### src/rtl/spi_master_tx_if.sv
`default_nettype none
`timescale 1ns/1ps
// +--------------------------------------------------------------------------+
// | spi_master_tx_if : parallel valid/ready word port of spi_master_tx        |
// | Revision: 1.0                                                             |
// +--------------------------------------------------------------------------+
interface spi_master_tx_if #(
  parameter int WIDTH = 16
);
  logic [WIDTH-1:0] tx_data;
  logic             tx_valid;
  logic             tx_ready;
  logic             tx_done;

  modport master (
    output tx_data,
    output tx_valid,
    input  tx_ready,
    input  tx_done
  );

  modport slave (
    input  tx_data,
    input  tx_valid,
    output tx_ready,
    output tx_done
  );
endinterface
`default_nettype wire

### src/rtl/spi_master_tx.sv
`default_nettype none
`timescale 1ns/1ps
// +--------------------------------------------------------------------------+
// | spi_master_tx : SPI mode-0 master transmitter, registered serial outputs |
// | Option macro SPI_TX_LSB_FIRST_EN reverses bit order (LSB first).          |
// | Revision: 1.0                                                             |
// +--------------------------------------------------------------------------+
module spi_master_tx #(
  parameter int WIDTH   = 16,
  parameter int CLK_DIV = 4,
  parameter int CS_GAP  = 2
) (
  input  wire logic      clk,
  input  wire logic      reset_b,
  spi_master_tx_if.slave bus,
  output logic           SPI_clk,
  output logic           SPI_cs_b,
  output logic           SPI_Data_out
);

  localparam int DIV_W = $clog2(CLK_DIV + 1);
  localparam int BIT_W = $clog2(WIDTH);
  localparam int GAP_W = $clog2(CS_GAP + 1);

  localparam logic [DIV_W-1:0] c_DIV_LAST = DIV_W'(CLK_DIV - 1);
  localparam logic [BIT_W-1:0] c_BIT_LAST = BIT_W'(WIDTH - 1);
  localparam logic [GAP_W-1:0] c_GAP_LAST = GAP_W'(CS_GAP - 1);

  localparam logic [2:0] c_S_IDLE  = 3'd0;
  localparam logic [2:0] c_S_SETUP = 3'd1;
  localparam logic [2:0] c_S_HIGH  = 3'd2;
  localparam logic [2:0] c_S_LOW   = 3'd3;
  localparam logic [2:0] c_S_HOLD  = 3'd4;
  localparam logic [2:0] c_S_GAP   = 3'd5;

  logic [2:0]       r_state;
  logic [DIV_W-1:0] r_div;
  logic [BIT_W-1:0] r_bit;
  logic [GAP_W-1:0] r_gap;
  logic [WIDTH-1:0] r_shift;
  logic             r_sclk;
  logic             r_cs_b;
  logic             r_mosi;
  logic             r_done;

  logic             w_handshake;
  logic             w_div_last;
  logic             w_first_bit;
  logic             w_next_bit;
  logic [WIDTH-1:0] w_shift_nxt;

  // The shift register rotates so every bit stays live; only the bit
  // adjacent to the output end is ever driven onto MOSI.
`ifdef SPI_TX_LSB_FIRST_EN
  assign w_first_bit = bus.tx_data[0];
  assign w_next_bit  = r_shift[1];
  assign w_shift_nxt = {r_shift[0], r_shift[WIDTH-1:1]};
`else
  assign w_first_bit = bus.tx_data[WIDTH-1];
  assign w_next_bit  = r_shift[WIDTH-2];
  assign w_shift_nxt = {r_shift[WIDTH-2:0], r_shift[WIDTH-1]};
`endif

  assign w_handshake = bus.tx_valid && (r_state == c_S_IDLE);
  assign w_div_last  = (r_div == c_DIV_LAST);

  always_ff @(posedge clk or negedge reset_b) begin
    if (!reset_b) begin
      r_state <= c_S_IDLE;
      r_div   <= '0;
      r_bit   <= '0;
      r_gap   <= '0;
      r_shift <= '0;
      r_sclk  <= 1'b0;
      r_cs_b  <= 1'b1;
      r_mosi  <= 1'b0;
      r_done  <= 1'b0;
    end else begin
      r_done <= 1'b0;
      case (r_state)
        c_S_IDLE: begin
          if (w_handshake) begin
            r_shift <= bus.tx_data;
            r_mosi  <= w_first_bit;
            r_cs_b  <= 1'b0;
            r_bit   <= '0;
            r_div   <= '0;
            r_state <= c_S_SETUP;
          end
        end
        c_S_SETUP, c_S_LOW: begin
          if (w_div_last) begin
            r_div   <= '0;
            r_sclk  <= 1'b1;
            r_state <= c_S_HIGH;
          end else begin
            r_div <= r_div + 1'b1;
          end
        end
        c_S_HIGH: begin
          if (w_div_last) begin
            r_div  <= '0;
            r_sclk <= 1'b0;
            if (r_bit == c_BIT_LAST) begin
              r_state <= c_S_HOLD;
            end else begin
              r_shift <= w_shift_nxt;
              r_mosi  <= w_next_bit;
              r_bit   <= r_bit + 1'b1;
              r_state <= c_S_LOW;
            end
          end else begin
            r_div <= r_div + 1'b1;
          end
        end
        c_S_HOLD: begin
          if (w_div_last) begin
            r_div   <= '0;
            r_cs_b  <= 1'b1;
            r_done  <= 1'b1;
            r_gap   <= '0;
            r_state <= c_S_GAP;
          end else begin
            r_div <= r_div + 1'b1;
          end
        end
        c_S_GAP: begin
          if (r_gap == c_GAP_LAST) begin
            r_mosi  <= 1'b0;
            r_state <= c_S_IDLE;
          end else begin
            r_gap <= r_gap + 1'b1;
          end
        end
        default: begin
          r_state <= c_S_IDLE;
          r_sclk  <= 1'b0;
          r_cs_b  <= 1'b1;
          r_mosi  <= 1'b0;
        end
      endcase
    end
  end

  assign bus.tx_ready  = (r_state == c_S_IDLE);
  assign bus.tx_done   = r_done;
  assign SPI_clk       = r_sclk;
  assign SPI_cs_b      = r_cs_b;
  assign SPI_Data_out  = r_mosi;

endmodule
`default_nettype wire

### src/flat_wrapper.sv
// flat-port wrapper written by rule: the top's interface ports become plain ports
module spi_master_tx_flat 
#(
  parameter int WIDTH   = 16,
  parameter int CLK_DIV = 4,
  parameter int CS_GAP  = 2
)
  (clk, reset_b, SPI_clk, SPI_cs_b, SPI_Data_out, bus_tx_data, bus_tx_valid, bus_tx_ready, bus_tx_done);
  spi_master_tx_if #(.WIDTH(WIDTH)) bus_i ();
  input  wire logic clk;
  input  wire logic reset_b;
  output logic SPI_clk;
  output logic SPI_cs_b;
  output logic SPI_Data_out;
  input wire logic [$bits(bus_i.tx_data)-1:0] bus_tx_data;
  input wire logic [$bits(bus_i.tx_valid)-1:0] bus_tx_valid;
  output wire logic [$bits(bus_i.tx_ready)-1:0] bus_tx_ready;
  output wire logic [$bits(bus_i.tx_done)-1:0] bus_tx_done;
  assign bus_i.tx_data = bus_tx_data;
  assign bus_i.tx_valid = bus_tx_valid;
  assign bus_tx_ready = bus_i.tx_ready;
  assign bus_tx_done = bus_i.tx_done;
  spi_master_tx #(.WIDTH(WIDTH), .CLK_DIV(CLK_DIV), .CS_GAP(CS_GAP)) u_core (.clk(clk), .reset_b(reset_b), .bus(bus_i), .SPI_clk(SPI_clk), .SPI_cs_b(SPI_cs_b), .SPI_Data_out(SPI_Data_out));
endmodule
### config.mk
export PLATFORM = ihp-sg13g2
export DESIGN_NAME = spi_master_tx_flat
export DESIGN_NICKNAME = d
export VERILOG_FILES = /design/src/rtl/spi_master_tx_if.sv /design/src/rtl/spi_master_tx.sv /design/src/flat_wrapper.sv
export SDC_FILE = /design/constraint.sdc
export NUM_CORES = 1
export LEC_CHECK = 0
export BUFFER_PORTS_ARGS = -buffer_cell sg13g2_buf_2
export CORE_ASPECT_RATIO = 0.7
export CORE_MARGIN = 30
export CORE_UTILIZATION = 35
export DETAILED_ROUTE_END_ITERATION = 10
export HOLD_SLACK_MARGIN = 0.06
export PLACE_DENSITY = 0.55
export SYNTH_ARGS = -nofsm -noshare
export SYNTH_HDL_FRONTEND = slang
export SYNTH_SLANG_ARGS = --single-unit
### constraint.sdc
create_clock -name clk -period 1.6 [get_ports clk]
set_input_delay 0.08 -clock clk [delete_from_list [all_inputs] [get_ports clk]]
set_output_delay 0.08 -clock clk [all_outputs]
set_load 0.005 [all_outputs]
### ihp-sg13g2_excerpts/config.mk
# Some lines of ihp-sg13g2/config.mk
# A value set with ?= is a default, which the design's own settings replace.
export DONT_USE_CELLS += \
sg13g2_lgcp_1 \
sg13g2_sighold \
sg13g2_slgcp_1 \
sg13g2_dfrbp_2
export IO_PLACER_V ?= Metal2
export IO_PLACER_H ?= Metal3
export MIN_ROUTING_LAYER    ?= Metal2
export MAX_ROUTING_LAYER    ?= Metal5
### ihp-sg13g2_excerpts/tech.lef
# Some lines of ihp-sg13g2/lef/sg13g2_tech.lef
LAYER Metal2
  TYPE ROUTING ;
  DIRECTION VERTICAL ;
  PITCH 0.48 ;
  WIDTH 0.20 ;
END Metal2
LAYER Metal3
  TYPE ROUTING ;
  DIRECTION HORIZONTAL ;
  PITCH 0.42 ;
  WIDTH 0.20 ;
END Metal3
LAYER Metal4
  TYPE ROUTING ;
  DIRECTION VERTICAL ;
  PITCH 0.48 ;
  WIDTH 0.20 ;
END Metal4
LAYER Metal5
  TYPE ROUTING ;
  DIRECTION HORIZONTAL ;
  PITCH 0.42 ;
  WIDTH 0.20 ;
END Metal5
# Some lines of ihp-sg13g2/lef/sg13g2_stdcell.lef
SITE CoreSite
  CLASS CORE ;
  SIZE 0.48 BY 3.78 ;
END CoreSite
### ihp-sg13g2_excerpts/setRC.tcl
# Some lines of ihp-sg13g2/setRC.tcl
# Resistance in kohm and capacitance in pF, per um of wire. Final timing uses extracted values instead.
set_layer_rc -layer Metal2 -resistance 2.53519E-03 -capacitance 1.69121E-04
set_layer_rc -layer Metal3 -resistance 1.54329E-03 -capacitance 1.82832E-04
set_layer_rc -layer Metal4 -resistance 6.31424E-04 -capacitance 1.66454E-04
set_layer_rc -layer Metal5 -resistance 6.84051E-04 -capacitance 8.57431E-05
set_wire_rc -signal -resistance 2.07259E-03 -capacitance 1.73072E-04
set_wire_rc -clock -resistance 2.48603E-03 -capacitance 1.44812E-04
### ihp-sg13g2_excerpts/cells.lib
/* An excerpt, not the whole library; the values are those that the flow read. It holds, for a
   selection of cell families, the type with the most instances after synthesis (run 1). Some cells
   of the worst setup path after layout (run 1) are included. Delay tables are given for some arcs
   of that path, cut to the rows and columns near its slews and loads. Where several tables fit an
   arc's edges, the slowest sets its delay; tables that set no delay on this path are left out.
   Further tables are examples, with their first few index points only. Everything else is left out.
   */
/* ihp-sg13g2/lib/sg13g2_stdcell_typ_1p20V_25C.lib */
library (sg13g2_stdcell_typ_1p20V_25C) {
  delay_model : table_lookup;
  capacitive_load_unit (1,pf);
  leakage_power_unit : "1pW";
  time_unit : "1ns";
  voltage_unit : "1V";
  nom_temperature : 25;
  nom_voltage : 1.2;
  operating_conditions (sg13g2_stdcell_typ_1p20V_25C) {
    process : 1;
    temperature : 25;
    voltage : 1.2;
  }
  power_lut_template (POWER_7x7ds1) {
    variable_1 : input_transition_time;
    variable_2 : total_output_net_capacitance;
  }
  lu_table_template (TIMING_DELAY_7x7ds1) {
    variable_1 : input_net_transition;
    variable_2 : total_output_net_capacitance;
  }
  power_lut_template (passive_POWER_7x1ds1) {
    variable_1 : input_transition_time;
  }
  cell (sg13g2_and2_1) {
    area : 9.072;
    pin (X) {
      direction : "output";
      function : "(A*B)";
      timing () {
        related_pin : "B";
        timing_sense : positive_unate;
        timing_type : combinational;
        cell_fall (TIMING_DELAY_7x7ds1) {
          index_1 ("0.0186, 0.0966");
          index_2 ("0.0234, 0.039, 0.0648");
          values ( \
            "0.117965, 0.153018, 0.210706", \
            "0.155017, 0.190214, 0.247848" \
          );
        }
      }
    }
    pin (A) {
      direction : "input";
      capacitance : 0.00254256;
    }
    pin (B) {
      direction : "input";
      capacitance : 0.00253612;
    }
  }
  cell (sg13g2_buf_2) {
    area : 9.072;
    pin (X) {
      direction : "output";
      function : "A";
      timing () {
        related_pin : "A";
        timing_sense : positive_unate;
        timing_type : combinational;
        cell_fall (TIMING_DELAY_7x7ds1) {
          index_1 ("0.0186, 0.0966, 0.174, 0.3294");
          index_2 ("0.001, 0.0468, 0.078");
          values ( \
            "0.0610477, 0.122568, 0.157706", \
            "0.0973287, 0.160149, 0.195372", \
            "0.121182, 0.185907, 0.221283", \
            "0.154834, 0.224317, 0.259635" \
          );
        }
      }
    }
    pin (A) {
      direction : "input";
      capacitance : 0.00261926;
    }
  }
  cell (sg13g2_dfrbpq_1) {
    area : 48.9888;
    cell_leakage_power : 510.516;
    pin (Q) {
      direction : "output";
      function : "IQ";
      timing () {
        related_pin : "CLK";
        timing_sense : non_unate;
        timing_type : rising_edge;
        cell_fall (TIMING_DELAY_7x7ds1) {
          index_1 ("0.0186, 0.0966");
          index_2 ("0.001, 0.0234, 0.039");
          values ( \
            "0.154285, 0.209118, 0.243731", \
            "0.191894, 0.246853, 0.281603" \
          );
        }
      }
    }
    pin (CLK) {
      direction : "input";
      capacitance : 0.00276968;
      internal_power () {
        rise_power (passive_POWER_7x1ds1) {
          index_1 ("0.0186, 0.0966");
          values ( \
            "0.0110468, 0.0106605" \
          );
        }
      }
    }
    pin (D) {
      direction : "input";
      capacitance : 0.00141962;
    }
    pin (RESET_B) {
      direction : "input";
      capacitance : 0.00508666;
    }
    ff (IQ,IQN) {
      clear : "RESET_B'";
      clocked_on : "CLK";
      next_state : "D";
    }
  }
  cell (sg13g2_mux2_1) {
    area : 18.144;
    cell_leakage_power : 246.339;
    pin (X) {
      direction : "output";
      function : "(!S*A0)+(S*A1)";
      timing () {
        related_pin : "S";
        timing_sense : negative_unate;
        timing_type : combinational;
        when : "(A0 * !A1)";
        cell_rise (TIMING_DELAY_7x7ds1) {
          index_1 ("0.0186, 0.0966");
          index_2 ("0.001, 0.0234, 0.039");
          values ( \
            "0.115562, 0.184804, 0.228487", \
            "0.148863, 0.218209, 0.261906" \
          );
        }
      }
      internal_power () {
        related_pin : "S";
        rise_power (POWER_7x7ds1) {
          index_1 ("0.0186, 0.0966, 0.174");
          index_2 ("0.001, 0.0234");
          values ( \
            "0.00907677, 0.00945737", \
            "0.00898543, 0.00934673", \
            "0.00895423, 0.00924473" \
          );
        }
      }
    }
    pin (A0) {
      direction : "input";
      capacitance : 0.00278055;
    }
    pin (A1) {
      direction : "input";
      capacitance : 0.00288461;
    }
    pin (S) {
      direction : "input";
      capacitance : 0.00505031;
    }
  }
  cell (sg13g2_nor2_1) {
    area : 7.2576;
    cell_leakage_power : 82.9235;
    pin (Y) {
      direction : "output";
      function : "!(A+B)";
    }
    pin (A) {
      direction : "input";
      capacitance : 0.00304068;
    }
    pin (B) {
      direction : "input";
      capacitance : 0.00291906;
    }
  }
  cell (sg13g2_o21ai_1) {
    area : 9.072;
    cell_leakage_power : 126.64;
    pin (Y) {
      direction : "output";
      function : "!((A1+A2)*B1)";
    }
    pin (A1) {
      direction : "input";
      capacitance : 0.00337155;
    }
    pin (A2) {
      direction : "input";
      capacitance : 0.0033406;
    }
    pin (B1) {
      direction : "input";
      capacitance : 0.00320963;
    }
  }
  cell (sg13g2_or2_1) {
    area : 9.072;
    pin (X) {
      direction : "output";
      function : "(A+B)";
      timing () {
        related_pin : "A";
        timing_sense : positive_unate;
        timing_type : combinational;
        cell_fall (TIMING_DELAY_7x7ds1) {
          index_1 ("0.0186, 0.0966, 0.174");
          index_2 ("0.001, 0.0234");
          values ( \
            "0.0927283, 0.157376", \
            "0.122088, 0.187558", \
            "0.142595, 0.209748" \
          );
        }
      }
    }
    pin (A) {
      direction : "input";
      capacitance : 0.00246875;
    }
    pin (B) {
      direction : "input";
      capacitance : 0.00229712;
    }
  }
  cell (sg13g2_or4_1) {
    area : 14.5152;
    pin (X) {
      direction : "output";
      function : "(A+B+C+D)";
      timing () {
        related_pin : "B";
        timing_sense : positive_unate;
        timing_type : combinational;
        cell_fall (TIMING_DELAY_7x7ds1) {
          index_1 ("0.0186, 0.0966, 0.174");
          index_2 ("0.001, 0.0234");
          values ( \
            "0.181325, 0.268258", \
            "0.207851, 0.294941", \
            "0.227657, 0.315357" \
          );
        }
      }
    }
    pin (A) {
      direction : "input";
      capacitance : 0.00258785;
    }
    pin (B) {
      direction : "input";
      capacitance : 0.00249715;
    }
    pin (C) {
      direction : "input";
      capacitance : 0.00246439;
    }
    pin (D) {
      direction : "input";
      capacitance : 0.00238229;
    }
  }
}
=== Word level (Yosys, flattened, before mapping) ===
Cells that the tools add are included.

* Input bits: 19
* Register bits after elaboration: 32
* Logic and storage cells: 80

* Eq/ne operators: 15
* Bitwise gates (word level): 3
* Add/sub/neg operators: 3
* Reduce and logical (&&, ||, !) cells: 17
* Multiplexer cells: 33

{| class="wikitable"
|+ Operator list
! operator !! number
|-
| 16-bit two-way mux || 3
|-
| 16-bit case mux with 2 select lines || 1
|-
| 3-bit two-way mux || 8
|-
| 3-bit case mux with 5 select lines || 1
|-
| 4-bit two-way mux || 3
|-
| 2-bit by 1-bit != test with 1-bit output (second input constant) || 5
|-
| 5-bit AND reduction || 2
|-
| 3-bit by 2-bit equality test with 1-bit output (second input constant) || 3
|-
| 1-bit two-way mux || 9
|-
| 3-bit AND reduction || 3
|-
| 4-bit case mux with 2 select lines || 1
|-
| 4-bit OR reduction || 2
|-
| 3-bit equality test (second input constant) || 2
|-
| 1-bit case mux with 3 select lines || 2
|-
| 3-bit case mux with 2 select lines || 1
|-
| 2-bit nonzero test || 3
|-
| 3-bit OR reduction || 2
|-
| 4-bit by 1-bit adder with 4-bit output (second input constant) || 1
|-
| 4-bit equality test (second input constant) || 1
|-
| 2-bit two-way mux || 2
|-
| 2-bit != test (second input constant) || 2
|-
| 1-bit case mux with 4 select lines || 1
|-
| 2-bit case mux with 2 select lines || 1
|-
| 4-bit AND reduction || 1
|-
| other kinds (9) || 11
|}

=== Longest topological paths before layout ===
Gate-level depths: netlist (run 1).

* Depth in word-level cells: 4
* Depth in mapped cells: 8

=== Worst setup path before layout (run 1) ===
OpenSTA, ideal clock, no wires.

* Path kind: reg-to-reg
* From: reg u_core.r_state[0]
* To: reg u_core.r_shift[14]
* Data required time: 1.482 ns
* Clock period less this slack: 1.133 ns
* Stages on the path, launching flop included: 9
* Arrival: 1.015 ns
* Setup slack: 0.467 ns
* Cells stage by stage: dfrbpq_1 > buf_8 > or2_1 > buf_4 > or4_1 > and2_1 > buf_8 > buf_16 > mux2_1

* Longest elaborated chain between the ends: 4
* Elaborated cells on any way between the ends: 9
* Those cells by class: 4 x eq/ne; 1 x mux; 4 x reduce/logical

{| class="wikitable"
|+ Ends and longest elaborated chain
! what !! line !! text
|-
| from (decl) || spi_master_tx.sv:36 || <nowiki>logic [2:0] r_state;</nowiki>
|-
| from (signal assigned) || spi_master_tx.sv:69 || <nowiki>r_state <= c_S_IDLE;</nowiki>
|-
| from (signal assigned) || spi_master_tx.sv:88 || <nowiki>r_state <= c_S_SETUP;</nowiki>
|-
| from (signal assigned) || spi_master_tx.sv:95 || <nowiki>r_state <= c_S_HIGH;</nowiki>
|-
| 3-bit logical NOT || spi_master_tx.sv:64, spi_master_tx.sv:80 ||
|-
| 1-bit logical AND || spi_master_tx.sv:64 || <nowiki>assign w_handshake = bus.tx_valid && (r_state == c_S_IDLE);</nowiki>
|-
| 2-bit by 1-bit != test with 1-bit output (no line) || n/a ||
|-
| 4-bit AND reduction (no line) || n/a ||
|-
| to (signal assigned) || spi_master_tx.sv:83 || <nowiki>r_shift <= bus.tx_data;</nowiki>
|-
| to (signal assigned) || spi_master_tx.sv:107 || <nowiki>r_shift <= w_shift_nxt;</nowiki>
|-
| to (decl) || spi_master_tx.sv:40 || <nowiki>logic [WIDTH-1:0] r_shift;</nowiki>
|}

Several ways; a longest one is shown, not always the timed one.
A chain may end at the register's enable or synchronous reset.

=== Worst setup path after layout (run 1) ===
* From: reg u_core.r_state[2]
* To: reg u_core.r_shift[9]

The elaborated chain is that of the path after synthesis.

=== The excerpt's cells in the synthesized netlist (run 1) ===
{| class="wikitable"
|+ Cells by type
! cell type !! number !! area (um2)
|-
| mux2_1 || 33 || 598.8
|-
| dfrbpq_1 || 32 || 1567.6
|-
| nor2_1 || 14 || 101.6
|-
| o21ai_1 || 12 || 108.9
|-
| or2_1 || 3 || 27.2
|-
| or4_1 || 1 || 14.5
|-
| and2_1 || 1 || 9.1
|-
| other types (20) || 65 || 649.4
|-
| total || 161 || 3077.1
|}

=== Slew, load and delay along the final worst setup path (run 1) ===
Extracted parasitics: loads include the wires, and delays are computed at the effective capacitance, not at the whole load.

* Path kind: reg-to-reg
* Launch clock arrival: 0.2181 ns

{| class="wikitable"
|+ Arcs
! cell type !! arc !! edge in and out !! input wire delay (ns) !! slew at the input (ns) !! load (pF) !! cell delay (ns)
|-
| dfrbpq_1 || CLK->Q || rise->fall || 0.0000 || 0.0380 || 0.0279 || 0.2284
|-
| or2_1 || A->X || fall->fall || 0.0003 || 0.0912 || 0.0228 || 0.1834
|-
| or4_1 || B->X || fall->fall || 0.0003 || 0.0856 || 0.0115 || 0.2448
|-
| and2_1 || B->X || fall->fall || 0.0001 || 0.0680 || 0.0325 || 0.1618
|-
| buf_2 || A->X || fall->fall || 0.0003 || 0.1069 || 0.0509 || 0.1677
|-
| mux2_1 || S->X || fall->rise || 0.0003 || 0.0874 || 0.0048 || 0.1568
|}

* Arrival: 1.3625 ns
* Data required time: 1.7015 ns
* Setup slack: 0.3390 ns

==> run summary, run 1 <==
Using the TritonRoute via totals, the vias-per-cell ratio works out to 6.23. The largest individual stage delay along the critical path comes from the cell sg13g2_or4_1. In this run the remaining antenna-violating nets after routing total 0. Clock-pin slew was measured on the worst setup and hold paths at 0.04 ns. The logs give 161 for the gate count after technology mapping and 70 um for the Metal4 wirelength from detailed routing. TritonCTS built the clock tree. Traced cell by cell, the critical path runs through or2_1 > or4_1 > and2_1 > buf_2 > mux2_1. The logs give 91 for the number of DRC markers in iteration 0 and 20 for the row count.

The count of instances resized after the clock tree is built is 0, and the sequential area share after synthesis is 0.509. sg13g2_dfrbpq_1 takes more of the synthesized area than any other cell. The peak supply drop was 6.03 mV; the weighted congestion at the end of routability-driven global placement was 0.482. The share of total power consumed by net switching was 0.241; the stage delay of the slowest cell on the critical path was 0.24 ns. The tool flagged a number of max-cap violations equal to 0. The effective utilization at floorplan was 0.366; the required arrival time at the worst endpoint was 1.70 ns. In the post-synthesis netlist, the biggest area contributors are sg13g2_dfrbpq_1 51%, sg13g2_mux2_1 19%, sg13g2_o21ai_1 3.5%. In this run the worst path has a maximum fanout of 8. For the part of the total power dissipated in combinational logic, the log shows 0.304. Averaged over all synthesized cells, the footprint is 19.1 um^2. The worst-margin pin slew is 0.291 ns. Net count reported at finish: 220. The number of diodes came out at 0. The logs give 0.329 uW for the static leakage power and 9 for the pin count of the biggest net entering global routing. Buffers placed on the I/O ports in this run total 23. The clock net in this run drives a total of 32 sinks.

The die covers 23800 um^2. In this run the horizontal extent of the chip is 172 um. The global-route usage over all layers came out at 0.0313. The parity-gate share of the synthesized area counting xor and xnor cells is 0.00472.

The run gives 2710 um as the length of routed wiring on Metal2. The tree is rooted in a sg13g2_buf_4. Leaving out fill and tap cells, the most frequent cells in the layout are 33 x sg13g2_mux2_1, 32 x sg13g2_dfrbpq_1, 24 x sg13g2_buf_2, 14 x sg13g2_nor2_1, 14 x sg13g2_buf_1.

The logs give 0 for the total grt overflow and 0 ns for the setup TNS after final layout. The detailed-routing iteration count for the pre-antenna-repair pass is 4. On the final layout, the worst hold slack is 0.104 ns.

The logs give 24 for the boundary pin count and 0 for the number of max-fanout violations in the final report. The multiplexer fraction of the synthesized cell area is 0.195, and the wire length of the first global-routing pass is 8200 um. Synthesized area: 3080 um^2. The synthesized design contains 32 register bits.

Subtracting the final worst setup slack from the clock period gives 1.26 ns. The via count of the first global-routing pass came out at 1333. For the part of the total power dissipated in the clock network, the log shows 0.130.

Dividing total power by cell area gives a power density of 872 nW/um^2. Once the clock tree was built, the setup fixing pass inserted 0 buffers. Power dissipated by switching net loads: 712 uW. The netlist uses 27 different library cells. The critical path in this run is classified as reg -> reg.

Maximum clock insertion buffer count: 2. The die is 138 um tall. The run gives 2240 uW as the internal power contribution. The length in cells of the worst reg-to-reg path came out at 5. The area growth from synthesis to layout is 9.96%.

For the arrival time of data at the critical path endpoint, the log shows 1.36 ns. Tracing the worst setup path back leads to its startpoint at u_core.r_state[2]$_DFFE_PN0P_. The final max-slew violation count is 0, and the vias after detailed routing is 1239. After synthesis, the largest family of logic cells by area is multiplexers. Setup repair after global routing left no endpoint under its margin. After detailed routing, the Metal3 layer carries 2530 um of wire.

The endpoint type of the worst setup path was a flip-flop. The flow inserted 0 tap cells. The post-route clock skew is 0.00364 ns, and the average detailed-routed wire length per instance is 26.7 um.

Fraction of the mapped netlist area in simple logic gates: 0.142. For the HPWL after detailed placement, the log shows 4260 um. The worst hold path belongs to the class in -> async. The yosys synthesis warning count is 1. CTS built an H-tree with a depth of 3.

Setup violations remaining at the end of the flow were counted as 0. For the placeable core region, the log shows 8420 um^2. The share of layout cells above drive strength 1 came out at 0.171.

STA classifies the critical path startpoint as a flip-flop. The run gives 0.34 ns as the internal reg-to-reg setup slack. The hold buffer count at cts is 0.

The final-report hold violation count is 0, and the net count after synthesis is 180. The beginning of the worst register-to-register path is u_core.r_state[2]$_DFFE_PN0P_. The post-route fraction of the period consumed by the critical path was 0.788. The area fraction of the dominant cell type after synthesis is 0.509. For the clock latency of the later-clocked register in the worst-skew pair, the log shows 0.22 ns.

Summed over all layers, the routed wires come to 5310 um. The maximum clock frequency is 793 MHz. The run finished with clean final reports. The run gives 0 as the remaining design rule violation count. Sequential power share: 0.566. The worst slew slack as a fraction of its limit is 0.884.

Leading cell type in the layout, fill and taps excluded: sg13g2_mux2_1. The worst register-to-register path ends at u_core.r_shift[9]$_DFFE_PN0P_. The compound-cell area share of the yosys netlist was 0.0872; the number of antenna violations at the first check in global routing was 0. The number of clock buffers added by TritonCTS is 9.
-- sequential cells by signal, summed over array words and instances, names as in the netlist --
register and count:
u_core.r_div 3, u_core.SPI_clk 1, u_core.SPI_cs_b 1, u_core.r_shift 16, u_core.r_state 3, u_core.r_gap 2, u_core.bus.tx_done 1, u_core.r_bit 4
u_core.SPI_Data_out 1
-- power groups by stage --
| stage | registers, uW | clock network [uW] | logic [uW] |
|---|---|---|---|
| 4_1_cts | 1670 | 394 | 910 |
| 6_report | 1670 | 384 | 898 |
| 3_5_place_dp | 1680 | 0 | 901 |
| 5_1_grt | 1700 | 418 | 990 |
| 3_3_place_gp | 1680 | 0 | 883 |
| 2_1_floorplan | 1640 | 0 | 807 |
-- cells in the mapped netlist (all sizes together) --
cell type,n
buf,9
nand4,1
dfrbpq,32
nand3b,3
a221oi,1
and4,1
nand2b,1
nor2,14
inv,9
a21o,1
nor3,4
a22oi,3
a21oi,11
o21ai,12
nor4,3
xnor2,1
nand2,9
or4,1
and2,1
or2,3
mux2,33
nand3,6
nor2b,2
-- routing by layer --
metal / up-vias / GRT usage / part of all wire
Metal5: - / 0 / 0
Metal4: 0 / 0 / 0.013
Metal2: 554 / 0.0698 / 0.51
Metal3: 19 / 0.0564 / 0.48
Metal1: 666 / - / -
-- layout make-up --
type                    instances  area, um^2
fillers                       523        5030
flip-flops and latches         32        1570
multi-input cells             111        1320
repair buffers                 38         319
clock buffers                   9         131
inverters                       9        49.0
-- metrics by stage --
stage,cell area [um^2],utilization,power [uW],cells,setup slack (ns)
global route,3380,0.402,3100,199,0.233
finish,3380,0.402,2950,199,0.339
CTS,3380,0.402,2980,199,0.324
global placement,3250,0.386,2560,190,0.393
floorplan,3080,-,2440,161,0.467
detailed placement,3250,0.386,2580,190,0.334
-- kinds of logic after synthesis --
kind of cell	count (synthesis)
AO/OA/AOI/OAI	28
XOR/XNOR	1
buffers and inverters	18
flip-flops	32
multiplexers	33
AND/OR/NAND/NOR	49
-- worst max-delay path by stage --
stage                                                 to  slack [ns]
after floorplan           u_core.r_shift[14]$_DFFE_PN0P_        0.47
after global placement     u_core.r_shift[4]$_DFFE_PN0P_        0.39
after detailed placement   u_core.r_shift[9]$_DFFE_PN0P_        0.33
after CTS                  u_core.r_shift[9]$_DFFE_PN0P_        0.32
after global routing         u_core.r_div[1]$_DFFE_PN0P_        0.23
final                      u_core.r_shift[9]$_DFFE_PN0P_        0.34
-- critical path: cells and delay by family, from the launching register on --
kind | cells | cell delay, ns
DFF | 1 | 0.23
muxes | 1 | 0.16
buffers and inverters | 1 | 0.17
and+or+nand+nor | 3 | 0.58
(Power assumes the default switching activity.)
==> run 2, diff against run 1 <==
==> constraint.sdc (replaced) <==
create_clock -name clk -period 1.25 [get_ports clk]
set_input_delay 0.0625 -clock clk [delete_from_list [all_inputs] [get_ports clk]]
set_output_delay 0.0625 -clock clk [all_outputs]
set_load 0.005 [all_outputs]
==> run 2 against run 1 <==
Sequential share of layout area shrank 1.0 points. First-iteration DRC count shrank 5.5%. Global-route usage grew 0.19 points. Power grew 30%. Clock power grew 29%. Via count grew 4.4%. Combinational power grew 38%. Register-to-register slack lost 0.22 ns. Flip-flop and latch count is the same. Largest power group unchanged.
==> run summary, run 2 (same netlist as run 1, synthesis figures left out) <==
The tools report the length of routed wiring on Metal2 as 2900 um (was 2710 um). The via count of the first global-routing pass is 1387 (was 1333), and the vias after detailed routing is 1294 (was 1239). For the pin count of the biggest net entering global routing, the log shows 9 (unchanged). The largest register by flop count is u_core.r_shift (unchanged). The number of port buffers was 23 (unchanged); the final antenna-violating net count was 0 (unchanged).

The final critical delay including setup and external delays was 1.13 ns (was 1.26 ns). The number of diodes is 0 (unchanged), and the part of the total power dissipated in combinational logic is 0.322 (was 0.304). The register clock-pin slew on the reported worst setup and hold paths is 0.04 ns (about the same). The maximum clock insertion buffer count is 2 (unchanged). The average detailed-routed wire length per instance is 27.1 um (was 26.7 um), and the remaining design rule violation count is 0 (unchanged). The run gives 0 (unchanged) as the post-CTS setup buffer count.

The post-route fraction of the period consumed by the critical path was 0.902 (was 0.788); the static leakage power was 0.326 uW (was 0.329 uW). The maximum fanout count along the critical path works out to 7 (was 8). The worst slew slack as a fraction of its limit came out at 0.896 (was 0.884). Placeable core region: 8420 um^2 (unchanged). The wire length of the first global-routing pass was 8580 um (was 8200 um). The clock latency of the later-clocked register in the worst-skew pair was 0.22 ns (about the same); the Metal4 wirelength from detailed routing was 50 um (was 70 um). The setup TNS after final layout is 0 ns (unchanged). The tools report the effective utilization at floorplan as 0.366 (unchanged).

The endpoint type of the worst setup path was a flip-flop (unchanged). The leading cell type in the layout, fill and taps excluded is sg13g2_mux2_1 (unchanged). The die area is 23800 um^2 (unchanged). The detailed-routing iteration count for the pre-antenna-repair pass came out at 4 (unchanged).

The top routing layer in use is Metal4 (unchanged). Tap cell count: 0 (unchanged). The number of buffers inserted during clock tree synthesis is 9 (unchanged). The fill cell total of the finished layout is 515 (was 523). The critical path launch point type was a flip-flop (unchanged). The share of total power consumed by net switching was 0.241 (about the same). The final core utilization is 0.411 (was 0.402). The part of the total power dissipated in the clock network is 0.129 (was 0.130), and the row count is 20 (unchanged).

Setup repair after global routing left no endpoint under its margin. The run gives 0 (unchanged) as the hold buffer count at cts. The maximum clock frequency is 887 MHz (was 793 MHz). The die width was 172 um (unchanged); the register area was 1570 um^2 (unchanged). TritonCTS built the clock tree. Power consumption: 3850 uW (was 2950 uW).

The layout overhead on the synthesized area works out to 12.4% (was 9.96%). The weighted congestion at the end of routability-driven global placement is 0.474 (was 0.482), and the number of antenna violations at the first check in global routing is 0 (unchanged). The net count reported at finish came out at 227 (was 220).

The post-route clock skew was 0.00308 ns (was 0.00364 ns). The total grt overflow is 0 (unchanged), and the boundary pin count is 24 (unchanged). For the required arrival time at the worst endpoint, the log shows 1.35 ns (was 1.70 ns).

HPWL after detailed placement: 4390 um (was 4260 um). The root buffer selected by CTS was sg13g2_buf_4 (unchanged). Sequential power share: 0.549 (was 0.566).

The tools report the final-report hold violation count as 0 (unchanged). The multi-input gate area in the final layout is 1320 um^2 (about the same). Flip-flop count of the largest register, all copies and words added: 16 (unchanged). For the max capacitance violation total, the log shows 0 (unchanged).

The number of sinks on the clock net is 32 (unchanged). The worst-margin pin slew works out to 0.260 ns (was 0.291 ns). Most used cells in the layout excluding fill and tap cells: 33 x sg13g2_mux2_1, 32 x sg13g2_dfrbpq_1, 24 x sg13g2_buf_2, 18 x sg13g2_buf_1, 14 x sg13g2_nor2_1 (was 33 x sg13g2_mux2_1, 32 x sg13g2_dfrbpq_1, 24 x sg13g2_buf_2, 14 x sg13g2_nor2_1, 14 x sg13g2_buf_1). The share of layout cells above drive strength 1 is 0.184 (was 0.171). The number of DRC markers in iteration 0 is 86 (was 91), and the y dimension of the die is 138 um (unchanged). Power dissipated by switching net loads: 927 uW (was 712 uW). Final-report setup violation count: 0 (unchanged). The final max-slew violation count is 0 (unchanged).

The power per standard cell area was 1110 nW/um^2 (was 872 nW/um^2); the detailed-route vias per instance was 6.28 (was 6.23). Depth of the CTS H-tree: 3 (unchanged). For the wire length after detailed routing, the log shows 5590 um (was 5310 um).

The class of the tightest hold or removal check is in -> async (unchanged). The arrival time of data at the critical path endpoint is 1.23 ns (was 1.36 ns), and the peak supply drop is 9.44 mV (was 6.03 mV). Category of the most critical setup path: reg -> reg (unchanged). The tools report the global-route usage over all layers as 0.0332 (was 0.0313).

The internal power contribution came out at 2920 uW (was 2240 uW). The wire length on Metal3 is 2640 um (was 2530 um). The run finished with clean final reports. Regs by FF count: u_core.r_shift: 16 flops, u_core.r_bit: 4 flops (unchanged).

The tools report the number of max-fanout violations in the final report as 0 (unchanged).
[run 2: cell count changes in the layout (fill, tap and decap cells not counted)]
cell,change
sg13g2_buf_4,+3
sg13g2_and2_1,-1
sg13g2_buf_1,+4
sg13g2_and2_2,+1
[run 2: per-layer routing]
metal   vias up  track usage
Metal5        -            0
Metal4        0            0
Metal3       20       0.0592
Metal2      591       0.0747
Metal1      683            -
[run 2: critical path, stage by stage, from the launching register on]
cell and delay [ns]:
sg13g2_dfrbpq_1 0.22, sg13g2_nand3b_1 0.14, sg13g2_buf_1 0.15, sg13g2_nor4_1 0.25, sg13g2_a21oi_1 0.12, sg13g2_mux2_1 0.13
[run 2: cell type report]
class | instances | share of cell area
Multi-Input combinational cell | 111 | 0.381
Inverter | 9 | 0.0142
Sequential cell | 32 | 0.453
Clock buffer | 9 | 0.0378
Timing Repair Buffer | 45 | 0.113
[run 2: path summary, 6_finish.rpt]
path / from / cells after the start / endpoint / slack [ns]
max: u_core.r_div[1]$_DFFE_PN0P_ / 5 / u_core.r_bit[2]$_DFFE_PN0P_ / 0.12
min: reset_b / 1 / u_core.r_state[1]$_DFFE_PN0P_ / 0.09
max reg2reg: u_core.r_div[1]$_DFFE_PN0P_ / 5 / u_core.r_bit[2]$_DFFE_PN0P_ / 0.12
min reg2reg: u_core.r_div[2]$_DFFE_PN0P_ / 2 / u_core.r_div[2]$_DFFE_PN0P_ / 0.29
max in group asynchronous: reset_b / 2 / u_core.r_shift[15]$_DFFE_PN0P_ / 0.85
min in group clk: bus_tx_valid / 3 / u_core.SPI_cs_b$_DFFE_PN1P_ / 0.09
[run 2: power groups by stage]
stage | Sequential, uW | Combinational [uW] | Clock, uW
floorplan | 2090 | 1030 | 0
global placement | 2120 | 1220 | 0
detailed placement | 2130 | 1240 | 0
CTS | 2120 | 1250 | 513
global route | 2150 | 1350 | 552
finish | 2110 | 1240 | 495
[run 2: metrics by stage]
stage,instance area [um^2],hold WS [ns],setup WS (ns),std cells
after floorplan,3080,0.160,0.117,161
after global placement,3330,0.279,0.129,197
after detailed placement,3330,0.277,0.0620,197
after CTS,3460,0.0801,0.0621,206
after global routing,3460,0.0813,0.00380,206
final,3460,0.0907,0.123,206
[run 2: repair_timing]
item,in CTS,in global routing
endpoints found under the setup margin,0,1
gates resized for setup,0,1
endpoints found under the hold margin,0,0
